### config.mk
export PLATFORM = asap7
export DESIGN_NAME = mmio_host_arbiter_flat
export DESIGN_NICKNAME = d
export VERILOG_FILES = /design/src/rtl/mmio_host_arbiter_pkg.sv /design/src/rtl/mmio_if.sv /design/src/rtl/mmio_host_arbiter_round_robin_picker.sv /design/src/rtl/mmio_host_arbiter.sv /design/src/flat_wrapper.sv
export SDC_FILE = /design/constraint.sdc
export NUM_CORES = 1
export LEC_CHECK = 0
export BUFFER_PORTS_ARGS = -buffer_cell BUFx2_ASAP7_75t_R
export CAP_MARGIN = 10
export CORE_MARGIN = 1
export CORE_UTILIZATION = 50
export CORNER = BC
export CTS_BUF_LIST = BUFx8_ASAP7_75t_R
export CTS_CLUSTER_SIZE = 20
export DETAILED_ROUTE_END_ITERATION = 6
export MAX_ROUTING_LAYER = M5
export PLACE_DENSITY = 0.8
export SYNTH_ARGS = -nofsm -noshare
export SYNTH_HDL_FRONTEND = slang
export SYNTH_SLANG_ARGS = --single-unit
export TNS_END_PERCENT = 10
### constraint.sdc
# times in ps, capacitances in fF
create_clock -name clock -period 524 [get_ports clock]
set_input_delay 52.4 -clock clock [delete_from_list [all_inputs] [get_ports clock]]
set_output_delay 52.4 -clock clock [all_outputs]
set_load 2 [all_outputs]
### src/rtl/mmio_host_arbiter_pkg.sv
// Shared MMIO widths, arbiter FSM state encoding and transaction kind.
package mmio_host_arbiter_pkg;

   localparam int TIA_MMIO_INDEX_WIDTH = 8;
   localparam int TIA_MMIO_DATA_WIDTH  = 32;

   typedef enum logic [1:0] {
      IDLE    = 2'd0,
      BUSY    = 2'd1,
      RESPOND = 2'd2
   } mmio_arbiter_state_t;

   typedef enum logic {
      KIND_READ  = 1'b0,
      KIND_WRITE = 1'b1
   } mmio_kind_t;

endpackage

### src/rtl/mmio_if.sv
// Downstream TIA MMIO port: the host side issues requests, the device acks.
interface mmio_if;

   logic                                                read_req;
   logic [mmio_host_arbiter_pkg::TIA_MMIO_INDEX_WIDTH-1:0] read_index;
   logic                                                read_ack;
   logic [mmio_host_arbiter_pkg::TIA_MMIO_DATA_WIDTH-1:0]  read_data;
   logic                                                write_req;
   logic [mmio_host_arbiter_pkg::TIA_MMIO_INDEX_WIDTH-1:0] write_index;
   logic [mmio_host_arbiter_pkg::TIA_MMIO_DATA_WIDTH-1:0]  write_data;
   logic                                                write_ack;

   modport host (
      output read_req, read_index, write_req, write_index, write_data,
      input  read_ack, read_data, write_ack
   );

   modport device (
      input  read_req, read_index, write_req, write_index, write_data,
      output read_ack, read_data, write_ack
   );

endinterface

### src/rtl/mmio_host_arbiter_round_robin_picker.sv
// Combinational round-robin picker: first requester at or after ptr wins.
module round_robin_picker #(
   parameter int N  = 2,
   parameter int PW = (N > 1) ? $clog2(N) : 1
) (
   input  logic [N-1:0]  req,
   input  logic [PW-1:0] ptr,
   output logic [N-1:0]  grant,
   output logic          valid
);

   logic [PW:0]   pos_s;
   logic [PW-1:0] idx_s;
   logic          found_s;

   // Walk the request vector circularly from ptr and grant the first hit.
   always_comb begin
      grant   = '0;
      found_s = 1'b0;
      pos_s   = '0;
      idx_s   = '0;
      for (int i = 0; i < N; i++) begin
         pos_s = {1'b0, ptr} + (PW+1)'(i);
         if (pos_s >= (PW+1)'(N)) begin
            pos_s = pos_s - (PW+1)'(N);
         end else begin
            pos_s = pos_s;
         end
         idx_s = pos_s[PW-1:0];
         if (!found_s && req[idx_s]) begin
            grant[idx_s] = 1'b1;
            found_s      = 1'b1;
         end else begin
            found_s = found_s;
         end
      end
      valid = found_s;
   end

endmodule

### src/rtl/mmio_host_arbiter.sv
// Round-robin arbiter sharing one MMIO host port among several requesters,
// one transaction in flight, with a watchdog for unacknowledged accesses.
module mmio_host_arbiter
   import mmio_host_arbiter_pkg::*;
#(
   parameter int NUM_HOSTS      = 2,
   parameter int TIMEOUT_CYCLES = 255
) (
   input  logic                                          clock,
   input  logic                                          reset,
   input  logic [NUM_HOSTS-1:0]                          req_read_req,
   output logic [NUM_HOSTS-1:0]                          req_read_ack,
   input  logic [NUM_HOSTS*TIA_MMIO_INDEX_WIDTH-1:0]     req_read_index,
   output logic [TIA_MMIO_DATA_WIDTH-1:0]                req_read_data,
   input  logic [NUM_HOSTS-1:0]                          req_write_req,
   output logic [NUM_HOSTS-1:0]                          req_write_ack,
   input  logic [NUM_HOSTS*TIA_MMIO_INDEX_WIDTH-1:0]     req_write_index,
   input  logic [NUM_HOSTS*TIA_MMIO_DATA_WIDTH-1:0]      req_write_data,
   output logic                                          timeout_error,
   mmio_if.host                                          host_interface
);

   localparam int IW = TIA_MMIO_INDEX_WIDTH;
   localparam int DW = TIA_MMIO_DATA_WIDTH;
   localparam int PW = (NUM_HOSTS > 1) ? $clog2(NUM_HOSTS) : 1;
   localparam int CW = (TIMEOUT_CYCLES > 1) ? $clog2(TIMEOUT_CYCLES) : 1;
   localparam logic [CW-1:0] CNT_LAST  = CW'((TIMEOUT_CYCLES > 0) ? TIMEOUT_CYCLES - 1 : 0);
   localparam logic [PW-1:0] LAST_HOST = PW'(NUM_HOSTS - 1);

   mmio_arbiter_state_t state_r, state_s;
   mmio_kind_t          kind_r, kind_s;
   logic [PW-1:0]       gid_r, gid_s, rr_ptr_r, rr_ptr_s, pick_id_s;
   logic [IW-1:0]       idx_r, idx_s;
   logic [DW-1:0]       wdata_r, wdata_s, rdata_r, rdata_s;
   logic [CW-1:0]       cnt_r, cnt_s;
   logic                dn_rreq_r, dn_rreq_s, dn_wreq_r, dn_wreq_s;
   logic                tmo_r, tmo_s, dn_ack_s, retire_s, pick_valid_s;
   logic [NUM_HOSTS-1:0] rack_r, rack_s, wack_r, wack_s, pick_grant_s;

   round_robin_picker #(.N(NUM_HOSTS), .PW(PW)) u_picker (
      .req   (req_read_req | req_write_req),
      .ptr   (rr_ptr_r),
      .grant (pick_grant_s),
      .valid (pick_valid_s)
   );

   // Convert the one-hot grant to a host id.
   always_comb begin
      pick_id_s = '0;
      for (int i = 0; i < NUM_HOSTS; i++) begin
         pick_id_s = pick_id_s | (pick_grant_s[i] ? PW'(i) : '0);
      end
   end

   // Next-state and next-value logic for the whole transaction datapath.
   always_comb begin
      state_s   = state_r;
      kind_s    = kind_r;
      gid_s     = gid_r;
      idx_s     = idx_r;
      wdata_s   = wdata_r;
      cnt_s     = cnt_r;
      rr_ptr_s  = rr_ptr_r;
      dn_rreq_s = dn_rreq_r;
      dn_wreq_s = dn_wreq_r;
      rack_s    = '0;
      wack_s    = '0;
      rdata_s   = '0;
      tmo_s     = 1'b0;
      dn_ack_s  = 1'b0;
      retire_s  = 1'b0;
      case (state_r)
         IDLE: begin
            if (pick_valid_s) begin
               gid_s   = pick_id_s;
               cnt_s   = '0;
               state_s = BUSY;
               if (req_read_req[pick_id_s]) begin
                  kind_s    = KIND_READ;
                  idx_s     = req_read_index[pick_id_s*IW +: IW];
                  wdata_s   = '0;
                  dn_rreq_s = 1'b1;
                  dn_wreq_s = 1'b0;
               end else begin
                  kind_s    = KIND_WRITE;
                  idx_s     = req_write_index[pick_id_s*IW +: IW];
                  wdata_s   = req_write_data[pick_id_s*DW +: DW];
                  dn_rreq_s = 1'b0;
                  dn_wreq_s = 1'b1;
               end
            end else begin
               state_s = IDLE;
            end
         end
         BUSY: begin
            if (kind_r == KIND_READ) begin
               dn_ack_s = host_interface.read_ack;
            end else begin
               dn_ack_s = host_interface.write_ack;
            end
            if (dn_ack_s) begin
               rdata_s  = (kind_r == KIND_READ) ? host_interface.read_data : '0;
               retire_s = 1'b1;
            end else if ((TIMEOUT_CYCLES != 0) && (cnt_r == CNT_LAST)) begin
               rdata_s  = '1;
               tmo_s    = 1'b1;
               retire_s = 1'b1;
            end else begin
               cnt_s = cnt_r + CW'(1);
            end
            if (retire_s) begin
               dn_rreq_s = 1'b0;
               dn_wreq_s = 1'b0;
               state_s   = RESPOND;
               if (kind_r == KIND_READ) begin
                  rack_s[gid_r] = 1'b1;
               end else begin
                  wack_s[gid_r] = 1'b1;
               end
            end else begin
               state_s = BUSY;
            end
         end
         RESPOND: begin
            cnt_s    = '0;
            rr_ptr_s = (gid_r == LAST_HOST) ? '0 : gid_r + PW'(1);
            state_s  = IDLE;
         end
         default: begin
            dn_rreq_s = 1'b0;
            dn_wreq_s = 1'b0;
            state_s   = IDLE;
         end
      endcase
   end

   // FSM state register.
   always_ff @(posedge clock) begin
      if (reset) begin
         state_r <= IDLE;
      end else begin
         state_r <= state_s;
      end
   end

   // Latched transaction, pointer, watchdog and registered output state.
   always_ff @(posedge clock) begin
      if (reset) begin
         kind_r    <= KIND_READ;
         gid_r     <= '0;
         idx_r     <= '0;
         wdata_r   <= '0;
         cnt_r     <= '0;
         rr_ptr_r  <= '0;
         dn_rreq_r <= 1'b0;
         dn_wreq_r <= 1'b0;
         rack_r    <= '0;
         wack_r    <= '0;
         rdata_r   <= '0;
         tmo_r     <= 1'b0;
      end else begin
         kind_r    <= kind_s;
         gid_r     <= gid_s;
         idx_r     <= idx_s;
         wdata_r   <= wdata_s;
         cnt_r     <= cnt_s;
         rr_ptr_r  <= rr_ptr_s;
         dn_rreq_r <= dn_rreq_s;
         dn_wreq_r <= dn_wreq_s;
         rack_r    <= rack_s;
         wack_r    <= wack_s;
         rdata_r   <= rdata_s;
         tmo_r     <= tmo_s;
      end
   end

   assign req_read_ack               = rack_r;
   assign req_write_ack              = wack_r;
   assign req_read_data              = rdata_r;
   assign timeout_error              = tmo_r;
   assign host_interface.read_req    = dn_rreq_r;
   assign host_interface.write_req   = dn_wreq_r;
   assign host_interface.read_index  = idx_r;
   assign host_interface.write_index = idx_r;
   assign host_interface.write_data  = wdata_r;

endmodule
### src/flat_wrapper.sv
// flat-port wrapper written by rule: the top's interface ports become plain ports
module mmio_host_arbiter_flat import mmio_host_arbiter_pkg::*;
#(
   parameter int NUM_HOSTS      = 2,
   parameter int TIMEOUT_CYCLES = 255
)
  (clock, reset, req_read_req, req_read_ack, req_read_index, req_read_data, req_write_req, req_write_ack, req_write_index, req_write_data, timeout_error, host_interface_read_req, host_interface_read_index, host_interface_write_req, host_interface_write_index, host_interface_write_data, host_interface_read_ack, host_interface_read_data, host_interface_write_ack);
  mmio_if host_interface_i ();
  input  logic clock;
  input  logic reset;
  input  logic [NUM_HOSTS-1:0] req_read_req;
  output logic [NUM_HOSTS-1:0] req_read_ack;
  input  logic [NUM_HOSTS*TIA_MMIO_INDEX_WIDTH-1:0] req_read_index;
  output logic [TIA_MMIO_DATA_WIDTH-1:0] req_read_data;
  input  logic [NUM_HOSTS-1:0] req_write_req;
  output logic [NUM_HOSTS-1:0] req_write_ack;
  input  logic [NUM_HOSTS*TIA_MMIO_INDEX_WIDTH-1:0] req_write_index;
  input  logic [NUM_HOSTS*TIA_MMIO_DATA_WIDTH-1:0] req_write_data;
  output logic timeout_error;
  output wire logic [$bits(host_interface_i.read_req)-1:0] host_interface_read_req;
  output wire logic [$bits(host_interface_i.read_index)-1:0] host_interface_read_index;
  output wire logic [$bits(host_interface_i.write_req)-1:0] host_interface_write_req;
  output wire logic [$bits(host_interface_i.write_index)-1:0] host_interface_write_index;
  output wire logic [$bits(host_interface_i.write_data)-1:0] host_interface_write_data;
  input wire logic [$bits(host_interface_i.read_ack)-1:0] host_interface_read_ack;
  input wire logic [$bits(host_interface_i.read_data)-1:0] host_interface_read_data;
  input wire logic [$bits(host_interface_i.write_ack)-1:0] host_interface_write_ack;
  assign host_interface_read_req = host_interface_i.read_req;
  assign host_interface_read_index = host_interface_i.read_index;
  assign host_interface_write_req = host_interface_i.write_req;
  assign host_interface_write_index = host_interface_i.write_index;
  assign host_interface_write_data = host_interface_i.write_data;
  assign host_interface_i.read_ack = host_interface_read_ack;
  assign host_interface_i.read_data = host_interface_read_data;
  assign host_interface_i.write_ack = host_interface_write_ack;
  mmio_host_arbiter #(.NUM_HOSTS(NUM_HOSTS), .TIMEOUT_CYCLES(TIMEOUT_CYCLES)) u_core (.clock(clock), .reset(reset), .req_read_req(req_read_req), .req_read_ack(req_read_ack), .req_read_index(req_read_index), .req_read_data(req_read_data), .req_write_req(req_write_req), .req_write_ack(req_write_ack), .req_write_index(req_write_index), .req_write_data(req_write_data), .timeout_error(timeout_error), .host_interface(host_interface_i));
endmodule
After elaboration in Yosys (flattened, before gate mapping)
Index checks and enable logic that the tools add are counted. W data, S select, Z words.

Input port bits: 136. Flip-flop bits (word level): 92. Word-level logic and storage cells: 101. Output and inout bits: 87.

Shift-type cells: 3. Muxes and demuxes: 44. Magnitude comparators: 9. $add $sub $neg: 5. Bitwise operators: 6. Equality and inequality tests: 7. Reductions and logical operators: 14.

Operator list (count): $mux W32 (4); $shiftx A64 B7 Y32 (1); $mux W8 (4); $shiftx A16 B5 Y8 (2); $mux W1 (26); $pmux W8 S3 (1); $add A8 B1 Y8 const B (1); $eq A8 B8 Y1 const B (1); $lt A1 B2 Y1 const B (4); $reduce_or A4 Y1 (2); $mux W2 (3); $pmux W1 S3 (2); $logic_and A1 B1 Y1 (4); $ne A2 B1 Y1 const B (2); $ne A2 B2 Y1 const B (2); $not A1 Y1 (4); $or A2 B2 Y2 (2); $pmux W2 S2 (1); $reduce_and A4 Y1 (1); $demux W1 S1 (3); $ge A1 B1 Y1 const B (3); $reduce_and A3 Y1 (1); $reduce_bool A3 Y1 (1); $reduce_or A3 Y1 (1); other kinds (11) (12).

Depth between registers and ports, before layout
Gate-level depths: netlist of run 1.

Depth after elaboration: 15. Gate-level depth with buffers: 8. Depth with buffers taken out: 5.

Cells and area by module
Synthesis of run 1 repeated with hierarchy kept, for this count alone.

Cells, all modules: 541. Area, all modules: 62.767 µm².

Modules (own cells, without submodules): mmio_host_arbiter (cells an instance 537, seq. area each 26.827 µm², instances 1, area an instance 62.373 µm²); round_robin_picker (cells an instance 4, seq. area each 0.000 µm², instances 1, area an instance 0.394 µm²).

Worst setup path before layout of run 1
No wires, ideal clock.

Path type: input port to flip-flop. Start point: input req_write_req[1]. End point: register u_core.idx_r[0] (netlist: u_core.host_interface.read_index[0]). Path buffers: 1. Required time: 513.9 ps. Setup time: 10.1 ps. Cell stages on the path: 6. Path slack: 323.9 ps. Arrival time: 190.0 ps. Cells stage by stage: OR4x2 NAND3x1 AO21x2 BUFx6f AOI21x1 AO222x2.

Word-level cells in the longest chain between the ends: 11. Elaborated cells between the ends (all ways): 19. Classes of those cells: shift (2); mux (12); bitwise (2); reduce/logical (3).

RTL lines: start, declared (RTL line flat_wrapper.sv:15) `input logic [NUM_HOSTS-1:0] req_write_req;`; $or A2 B2 Y2 (*) (RTL line mmio_host_arbiter.sv:41) `.req (req_read_req | req_write_req),`; branches (longest 10 deep; another with $shiftx A16 B5 Y8); end signal, assigned (RTL line mmio_host_arbiter.sv:164) `idx_r <= idx_s;`; end, declared (RTL line mmio_host_arbiter.sv:33) `logic [IW-1:0] idx_r, idx_s;`.

Mark *: on every way between the ends. The select of a mux whose other input is x is not followed. A chain may end at the register's enable or synchronous reset.

Worst setup path after layout of run 1
Start point: register u_core.rr_ptr_r. End point: register u_core.wdata_r[1] (netlist: u_core.host_interface.write_data[1]).

Word-level cells in the longest chain between the ends: 13. Elaborated cells between the ends (all ways): 34. Classes of those cells: add/sub (3); order compare (6); shift (1); mux (18); bitwise (1); reduce/logical (5).

RTL lines: start, declared (RTL line mmio_host_arbiter.sv:32) `logic [PW-1:0] gid_r, gid_s, rr_ptr_r, rr_ptr_s, pick_id_s;`; start signal, assigned (RTL line mmio_host_arbiter.sv:167) `rr_ptr_r <= rr_ptr_s;`; branches (longest 13 deep; another with $add A1 B1 Y2); end signal, assigned (RTL line mmio_host_arbiter.sv:165) `wdata_r <= wdata_s;`; end, declared (RTL line mmio_host_arbiter.sv:34) `logic [DW-1:0] wdata_r, wdata_s, rdata_r, rdata_s;`.

Several ways; the timed one is not identified. The select of a mux whose other input is x is not followed.

==> flow_metrics.tcl, run 1 <==
set metrics [dict create \
    status "complete, no violations" \
    required_ps 553 \
    rsz0062_at_grt "false" \
    maxCapViolations 0 \
    path_class "flop to flop" \
    path_clk_slew_ps 16 \
    vias_per_cell 6.40 \
    ios 223 \
    ys_types 26 \
    synth_nets 691 \
    startpoint_type "flop" \
    max_slew_margin 0.282 \
    first_pass_iters 2 \
    dieArea_sq_um 182 \
    seqPwrFrac 0.447 \
    max_clock_freq_ghz 3.40 \
    fin_skew_ps 2.70 \
    grt_overflow 0 \
    nNetsFinal 884 \
    vdd_ir_drop_max_v 0.00276 \
    end_kind "flop" \
    cp_max_fo 33 \
    crit_chain "OA21x2, NOR2x1, BUFx3, NAND2x1, AO21x1, AOI21x1" \
    hold_path.class "input port to flop" \
    fp.dieH_um 13.5 \
    drt_iter0_drc 65 \
    synth-seq-cells 92 \
    ctsHtreeMaxLevel 3 \
    place_hpwl_um 1200 \
    wl_per_cell_um 1.85 \
    clockBufferDepth 2 \
    intPower_uw 455 \
    max_stage_delay_ps 100 \
    dp_cells 821 \
    antenna_cells 0 \
    grt_start_max_net_pins 48 \
    io_buffers 222 \
    arrival_ps 323 \
    yosysSeqAreaShare 0.406 \
    stdcell_count 837 \
    syn2layout_area_growth_pct 28.5 \
    insertion_delay_ps 42 \
    combPwrFrac 0.251 \
    syn_area_sq_um 66.1 \
    clock_sinks 92 \
    place.gp.congestion 0.631 \
    p_leak_nw 52.4 \
    drt-m2-wl_um 568 \
    syn_inst 555 \
    finalCriticalPeriod_ps 294 \
    grtUsageTotal 0.134 \
    rr_worst_depth 6 \
    wl_m4_um 189 \
    swShare 0.318 \
    cts_setup_buffers 0 \
    antenna_left 0 \
    post_cts_resized 0 \
    vias 5359 \
    syn_area_per_cell_sq_um 0.119 \
    cts_tree "done" \
    power_switching_uw 212 \
    grt_pass1_wl_um 2420 \
    grt_pass1_vias 5187 \
    fin_crit_sh 0.561 \
    hold_viol_final 0 \
    dp_slack_ps 213 \
    die_w_um 13.5 \
    drc 0 \
    holdPathStages 2 \
    fillers 728 \
    layout_setup_ws_ps 230 \
    top_layer "M5" \
    clockPowerShare 0.302 \
    cts-root-buf "BUFx8" \
    power_density_nw_per_um2 7860 \
    cts_buffers 9 \
    rows 42 \
    worst_pin_slew_ps 230 \
    coreArea_sq_um 130 \
    drive_gt1_frac 0.372 \
    yosys_warnings 1 \
    hold_buffers 0 \
    maxSlewViolCount 0 \
    setup_viol 0 \
    fin_tns_setup_ps 0 \
    drt-total-wl_um 1550 \
    wl_m3_um 660 \
    start_util 0.509 \
    crit_path_top_delay_cell "NOR2x1" \
]
-- power groups by stage --
stage | combinational (mW) | clock, mW | sequential, mW
3_5_place_dp | 0.167 | 0 | 0.307
5_1_grt | 0.175 | 0.211 | 0.299
4_1_cts | 0.168 | 0.203 | 0.298
6_report | 0.168 | 0.202 | 0.298
2_1_floorplan | 0.120 | 0 | 0.305
3_3_place_gp | 0.166 | 0 | 0.307
-- state kept, by name, indices dropped and copies added (netlist names) --
signal	count
u_core.kind_r	1
u_core.host_interface.read_req	1
u_core.state_r	2
u_core.host_interface.write_req	1
u_core.cnt_r	8
u_core.req_write_ack	2
u_core.timeout_error	1
u_core.gid_r	1
u_core.req_read_ack	2
u_core.host_interface.read_index	8
u_core.req_read_data	32
u_core.rr_ptr_r	1
u_core.host_interface.write_data	32
-- cell usage in the layout, fill, tap and decap left out, types with 2 or more instances in the layout --
cell type / instances
AND2x2: 6
AND3x1: 12
AND4x1: 2
AO21x1: 73
AO222x2: 6
AO32x1: 5
AOI211x1: 3
AOI21x1: 40
BUFx2: 222
BUFx3: 3
BUFx8: 9
CKINVDCx6p67: 2
DFFHQNx1: 92
INVx1: 89
INVx5: 2
NAND2x1: 116
NOR2x1: 15
OA211x2: 11
OA21x2: 6
OA31x2: 2
OAI21x1: 6
OR2x2: 6
OR3x1: 15
OR4x1: 3
-- Yosys cell counts (all sizes together) --
| master | count | share of area |
|---|---|---|
| NAND2 | 116 | 0.15 |
| DFFHQN | 92 | 0.41 |
| INV | 89 | 0.059 |
| AO21 | 74 | 0.098 |
| BUF | 43 | 0.049 |
| AOI21 | 40 | 0.071 |
| NOR2 | 15 | 0.020 |
| OR3 | 15 | 0.020 |
| AND3 | 12 | 0.016 |
| OA211 | 11 | 0.019 |
| AND2 | 6 | 0.0079 |
| AO222 | 6 | 0.016 |
| OA21 | 6 | 0.0093 |
| OAI21 | 6 | 0.011 |
| OR2 | 6 | 0.0079 |
| AO32 | 5 | 0.0088 |
| OR4 | 4 | 0.0064 |
| AOI211 | 3 | 0.0079 |
| AND4 | 2 | 0.0031 |
| OA31 | 2 | 0.0066 |
| NAND3 | 1 | 0.0024 |
| NOR3 | 1 | 0.0024 |
-- logic make-up (layout without fill, tap and decap cells) --
| group | count (synthesis) | in the layout | share of synthesized area |
|---|---|---|---|
| buffers and inverters | 132 | 330 | 0.108 |
| and+or+nand+nor | 178 | 178 | 0.239 |
| DFF | 92 | 92 | 0.406 |
| AOI/OAI and AO/OA | 153 | 153 | 0.247 |
-- layer usage --
metal  vias to the layer above  track usage
M1                        2160            -
M2                        2663        0.227
M3                         407        0.187
M4                         129       0.0395
M5                           0       0.0549
M6                           0            -
M7                           -            -
-- final cells by class --
class / instances / area (sq um) / share of cell area
clock buffer: 9 / 1.57 / 0.0185
clock inverter: 7 / 1.60 / 0.0189
inverter: 89 / 3.89 / 0.0458
multi-input combinational: 331 / 32.2 / 0.379
sequential: 92 / 26.8 / 0.316
tap: 84 / 2.45 / 0.0288
timing repair buffer: 225 / 16.4 / 0.194
-- final timing paths --
path | from | endpoint | slack [ps]
worst max register to register | u_core.rr_ptr_r$_SDFFE_PP0P_ | u_core.host_interface.write_data[1]$_SDFFE_PP0P_ | 230
worst max-delay path | u_core.rr_ptr_r$_SDFFE_PP0P_ | u_core.host_interface.write_data[1]$_SDFFE_PP0P_ | 230
worst min-delay path | host_interface_read_data[3] | u_core.req_read_data[3]$_SDFF_PP0_ | 22
worst min register to register | u_core.gid_r$_SDFFE_PP0P_ | u_core.req_write_ack[0]$_SDFF_PP0_ | 42
-- critical path: cells and delay by family (launching register included) --
family | cells | cell delay, ps
AOI/OAI and AO/OA | 3 | 57
buffers and inverters | 1 | 49
DFF | 1 | 50
and+or+nand+nor | 2 | 110
-- stage by stage --
| stage | total power, mW | hold slack (ps) | util | instance area, sq um |
|---|---|---|---|---|
| after floorplan | 0.426 | 40.2 | - | 66.1 |
| after global placement | 0.473 | 43.8 | 0.630 | 81.8 |
| after detailed placement | 0.474 | 44.3 | 0.630 | 81.8 |
| after CTS | 0.669 | 21.6 | 0.654 | 85.0 |
| after global routing | 0.685 | 20.1 | 0.654 | 85.0 |
| final | 0.667 | 22.1 | 0.654 | 85.0 |
Note: power is estimated with default switching activity, not from simulation.
==> run 2: changes to the inputs <==
Settings changed: CORE_UTILIZATION 50 to 46, PLACE_DENSITY 0.8 to 0.77.
Clock period 524 ps to 270 ps, I/O delays scaled along.
==> run 2 against run 1 <==
Effect of this change:
- combinational power is 99% higher
- hold slack worse by 13 ps
- register-to-register slack worse by 180 ps
- via count is 2.8% higher
- critical path type unchanged
- largest power group unchanged
==> flow_metrics.tcl, run 2 (synthesis gave the netlist of run 1 again) <==
set metrics [dict create \
    drive_gt1_frac 0.403 \
    wl_per_cell_um 1.82 \
    maxSlewViolCount 0 \
    post_cts_resized 0 \
    grt_pass1_vias 5517 \
    p_leak_nw 54.8 \
    startpoint_type "flop" \
    end_kind "flop" \
    cts_buffers 9 \
    hold_path.class "input port to flop" \
    path_clk_slew_ps 16 \
    antenna_cells 0 \
    start_util 0.466 \
    critPathTopFamily "simple AND/OR/NAND/NOR gates" \
    rows 44 \
    finalCriticalPeriod_ps 222 \
    reg2reg_to "u_core.host_interface.write_data[26]$_SDFFE_PP0P_" \
    setup_viol 0 \
    drt-total-wl_um 1600 \
    grt_start_max_net_pins 48 \
    r2r_start "u_core.rr_ptr_r$_SDFFE_PP0P_" \
    dp_cells 832 \
    fin_skew_ps 2.41 \
    status "complete, no violations" \
    dieArea_sq_um 196 \
    die_w_um 14.0 \
    first_pass_iters 4 \
    coreArea_sq_um 142 \
    holdPathStages 3 \
    layout_commonest_cell "BUFx2" \
    grt_pass1_wl_um 2510 \
    insertion_delay_ps 41 \
    crit_chain "OA21x2, OR2x2, BUFx6f, NAND2x1, AO21x1, AOI21x1" \
    max_clock_freq_ghz 4.51 \
    place.gp.congestion 0.637 \
    antenna_left 0 \
    drc 0 \
    fin_crit_sh 0.821 \
    min-delay-start "host_interface_read_data[17]" \
    worst_pin_slew_ps 111 \
    drt_iter0_drc 68 \
    cp_max_fo 23 \
    path_class "flop to flop" \
    syn2layout_area_growth_pct 32.6 \
    hold_viol_final 0 \
    arrival_ps 251 \
    clockBufferDepth 2 \
    grtUsageTotal 0.128 \
    cts_setup_buffers 0 \
    grt_overflow 0 \
    fp.dieH_um 14.0 \
    maxCapViolations 0 \
    startpoint "u_core.rr_ptr_r$_SDFFE_PP0P_" \
    crit_path_top_delay_cell "OR2x2" \
    required_ps 299 \
    stdcell_count 880 \
    fin_tns_setup_ps 0 \
    hold_buffers 32 \
    nNetsFinal 923 \
    ios 223 \
    vdd_ir_drop_max_v 0.00644 \
    rsz0062_at_grt "false" \
    max_slew_margin 0.652 \
    r2r_slack_ps 48 \
    max_stage_delay_ps 54 \
    place_hpwl_um 1230 \
    cts_tree "done" \
    ctsHtreeMaxLevel 3 \
    most-common-layout-cells "BUFx2 (254), NAND2x1 (116), DFFHQNx1 (92)" \
    vias 5510 \
    vias_per_cell 6.26 \
    clock_sinks 92 \
    holdPathEnd "u_core.req_read_data[17]$_SDFF_PP0_" \
    io_buffers 222 \
    cts-root-buf "BUFx8" \
    rr_worst_depth 6 \
    power_density_nw_per_um2 14900 \
    fin_util 0.618 \
    worst-path-buf-inv 1 \
]
## run 2: cell types whose count changed in the layout (fill, tap and decap cells not counted), moves of 2 or more
cell,before,now
INVx8,0,2
BUFx2,222,254
BUFx3,3,6
INVx6,0,2
BUFx6f,0,4
CKINVDCx6p67,2,0
## run 2: layer usage
metal  part of all wire  track usage  wire length [um]  up-vias
M7                    0            -                 0        -
M6                    0            -                 0        0
M5                0.079       0.0505               126        0
M4                 0.12       0.0366               191      124
M3                 0.45        0.190               715      380
M2                 0.36        0.207               569     2768
M1                    -            -                 -     2238
## run 2: worst reg2reg max path: cells and delay by family (launching register included)
| family | cells | stage delay, ps |
|---|---|---|
| DFF | 1 | 49 |
| and+or+nand+nor | 2 | 72 |
| AOI/OAI and AO/OA | 3 | 56 |
| buffers and inverters | 1 | 33 |
## run 2: worst max-delay path by stage
| stage | depth (start not counted) | to |
|---|---|---|
| after floorplan | 8 | u_core.host_interface.read_index[0]$_SDFFE_PP0P_ |
| after global placement | 6 | u_core.host_interface.read_index[3]$_SDFFE_PP0P_ |
| after detailed placement | 6 | u_core.host_interface.read_index[4]$_SDFFE_PP0P_ |
| after CTS | 6 | u_core.host_interface.write_data[5]$_SDFFE_PP0P_ |
| after global routing | 6 | u_core.host_interface.write_data[20]$_SDFFE_PP0P_ |
| final | 6 | u_core.host_interface.write_data[26]$_SDFFE_PP0P_ |
## run 2: through the flow
| stage | hold slack (ps) | setup slack (ps) | instance area, sq um | total power [mW] |
|---|---|---|---|---|
| floorplan | 30.6 | 77.6 | 66.1 | 0.826 |
| global placement | 42.5 | 58.9 | 82.7 | 0.917 |
| detailed placement | 42.8 | 55.2 | 82.7 | 0.920 |
| CTS | 8.35 | 52.0 | 87.7 | 1.31 |
| global route | 7.28 | 43.2 | 87.7 | 1.34 |
| finish | 8.57 | 48.4 | 87.7 | 1.31 |
## run 2: area by class of cell
cell class              instances  area, sq um
clock inverters                 7         1.02
flip-flops and latches         92         26.8
fillers                       739         54.1
multi-input cells             331         32.2
repair buffers                264         19.6
inverters                      89         3.89
well taps                      88         2.57
clock buffers                   9         1.57
## run 2: report_power, final
group	total, mW	leakage (nW)	switching (mW)	internal (mW)
Clock	0.392	2.05	0.217	0.176
Combinational	0.335	37.7	0.183	0.152
Sequential	0.578	15.1	0.0175	0.561
==> run 3: changes to the inputs <==
Settings changed: CORE_UTILIZATION 46 to 50, PLACE_DENSITY 0.77 to 0.8.
Clock period 270 ps to 215 ps, I/O delays scaled along.
==> run 3 against run 2 <==
Effect of this change:
- clock skew grew 0.25 ps
- total power is 27% higher
- largest power group unchanged
- highest routed layer unchanged
- die area decreased by 6.9%
- sequential share of layout area shrank 0.23 points
==> flow_metrics.tcl, run 3 (synthesis gave the netlist of run 1 again) <==
set metrics [dict create \
    fin_crit_sh 0.960 \
    vias 5481 \
    drt_iter0_drc 115 \
    antenna_left 0 \
    wl_per_cell_um 1.79 \
    p_leak_nw 55.4 \
    holdWs_ps 3.22 \
    cts_tree "done" \
    insertion_delay_ps 42 \
    end_kind "flop" \
    grt_pass1_vias 5394 \
    max_clock_freq_ghz 4.85 \
    fin_tns_setup_ps 0 \
    dp_slack_ps 4.87 \
    cp_max_fo 13 \
    ctsHtreeMaxLevel 3 \
    hold_viol_final 0 \
    grt_start_max_net_pins 48 \
    path_clk_slew_ps 16 \
    crit_path_top_delay_cell "DFFHQNx1" \
    startpoint_type "flop" \
    layout_commonest_cell "BUFx2" \
    fp.dieH_um 13.5 \
    post_cts_resized 0 \
    path_class "flop to flop" \
    maxCapViolations 0 \
    first_pass_iters 6 \
    antenna_cells 0 \
    syn2layout_area_growth_pct 33.6 \
    die_w_um 13.5 \
    grtUsageTotal 0.137 \
    finalCriticalPeriod_ps 206 \
    wl_m4_um 182 \
    clock_sinks 92 \
    dp_cells 832 \
    power_density_nw_per_um2 18800 \
    drc 0 \
    wl_m3_um 689 \
    grt_pass1_wl_um 2460 \
    vdd_ir_drop_max_v 0.00728 \
    place_hpwl_um 1220 \
    io_buffers 222 \
    fin_area_sq_um 88.3 \
    fin_util 0.680 \
    max_stage_delay_ps 51 \
    coreArea_sq_um 130 \
    crit_chain "OA21x2, OR2x2, BUFx3, NAND2x1, AO21x1, AOI21x1" \
    vias_per_cell 6.21 \
    rows 42 \
    dpl_cell_area_sq_um 83.0 \
    layout_setup_ws_ps 8.69 \
    place.gp.congestion 0.624 \
    worst_pin_slew_ps 160 \
    dieArea_sq_um 182 \
    r2r_slack_ps 9 \
    status "complete, no violations" \
    cts_buffers 9 \
    power.total_mw 1.66 \
    most-common-layout-cells "BUFx2 (256), NAND2x1 (116), DFFHQNx1 (92)" \
    cts-root-buf "BUFx8" \
    stdcell_count 882 \
    max_slew_margin 0.500 \
    drt-total-wl_um 1580 \
    arrival_ps 235 \
    rsz0062_at_grt "false" \
    clockBufferDepth 2 \
    nNetsFinal 929 \
    grt_overflow 0 \
    setup_viol 0 \
    maxSlewViolCount 0 \
    drive_gt1_frac 0.407 \
    hold_path.class "input port to flop" \
    fin_skew_ps 2.66 \
    drt-m2-wl_um 571 \
    required_ps 244 \
    ios 223 \
    start_util 0.509 \
]
run 3: cell count changes in the layout (fill, tap and decap cells not counted), sizes merged:
cell     before  now
INV          95   94
BUF         273  279
CKINVDC       1    2
run 3: final timing paths:
path	depth (start not counted)	to	startpoint
hold reg to reg	1	u_core.req_read_ack[0]$_SDFF_PP0_	u_core.gid_r$_SDFFE_PP0P_
hold / removal	3	u_core.req_read_data[16]$_SDFF_PP0_	host_interface_read_data[16]
setup reg to reg	6	u_core.host_interface.write_data[22]$_SDFFE_PP0P_	u_core.rr_ptr_r$_SDFFE_PP0P_
setup / recovery	6	u_core.host_interface.write_data[22]$_SDFFE_PP0P_	u_core.rr_ptr_r$_SDFFE_PP0P_
run 3: power by group:
part           internal [mW]  switching (mW)  total [mW]
Combinational          0.193           0.230       0.423
Clock                  0.227           0.283       0.509
Sequential             0.704          0.0222       0.726
run 3: critical path: cells and delay by family, from the launching register on:
kind,cells,cell delay [ps]
AND/OR/NAND/NOR,2,46
flip-flops,1,51
buffers and inverters,1,32
AO/OA/AOI/OAI,3,57
run 3: area by class of cell:
cell class	instances	area, sq um
Clock inverter	7	1.31
Sequential cell	92	26.8
Inverter	89	3.89
Fill cell	620	41.5
Clock buffer	9	1.57
Tap cell	84	2.45
Multi-Input combinational cell	331	32.2
Timing Repair Buffer	270	20.1
run 3: what timing repair did:
action | in CTS | in global routing
setup buffers | 0 | 0
hold endpoints to repair | 32 | 2
hold buffers | 32 | 2
run 3: routing by layer:
layer / vias to the layer above / GRT usage / share of wire
M5: 0 / 0.0593 / 0.086
M4: 130 / 0.0353 / 0.12
M2: 2709 / 0.227 / 0.36
M6: 0 / - / 0
M1: 2250 / - / -
M7: - / - / 0
M3: 392 / 0.198 / 0.44
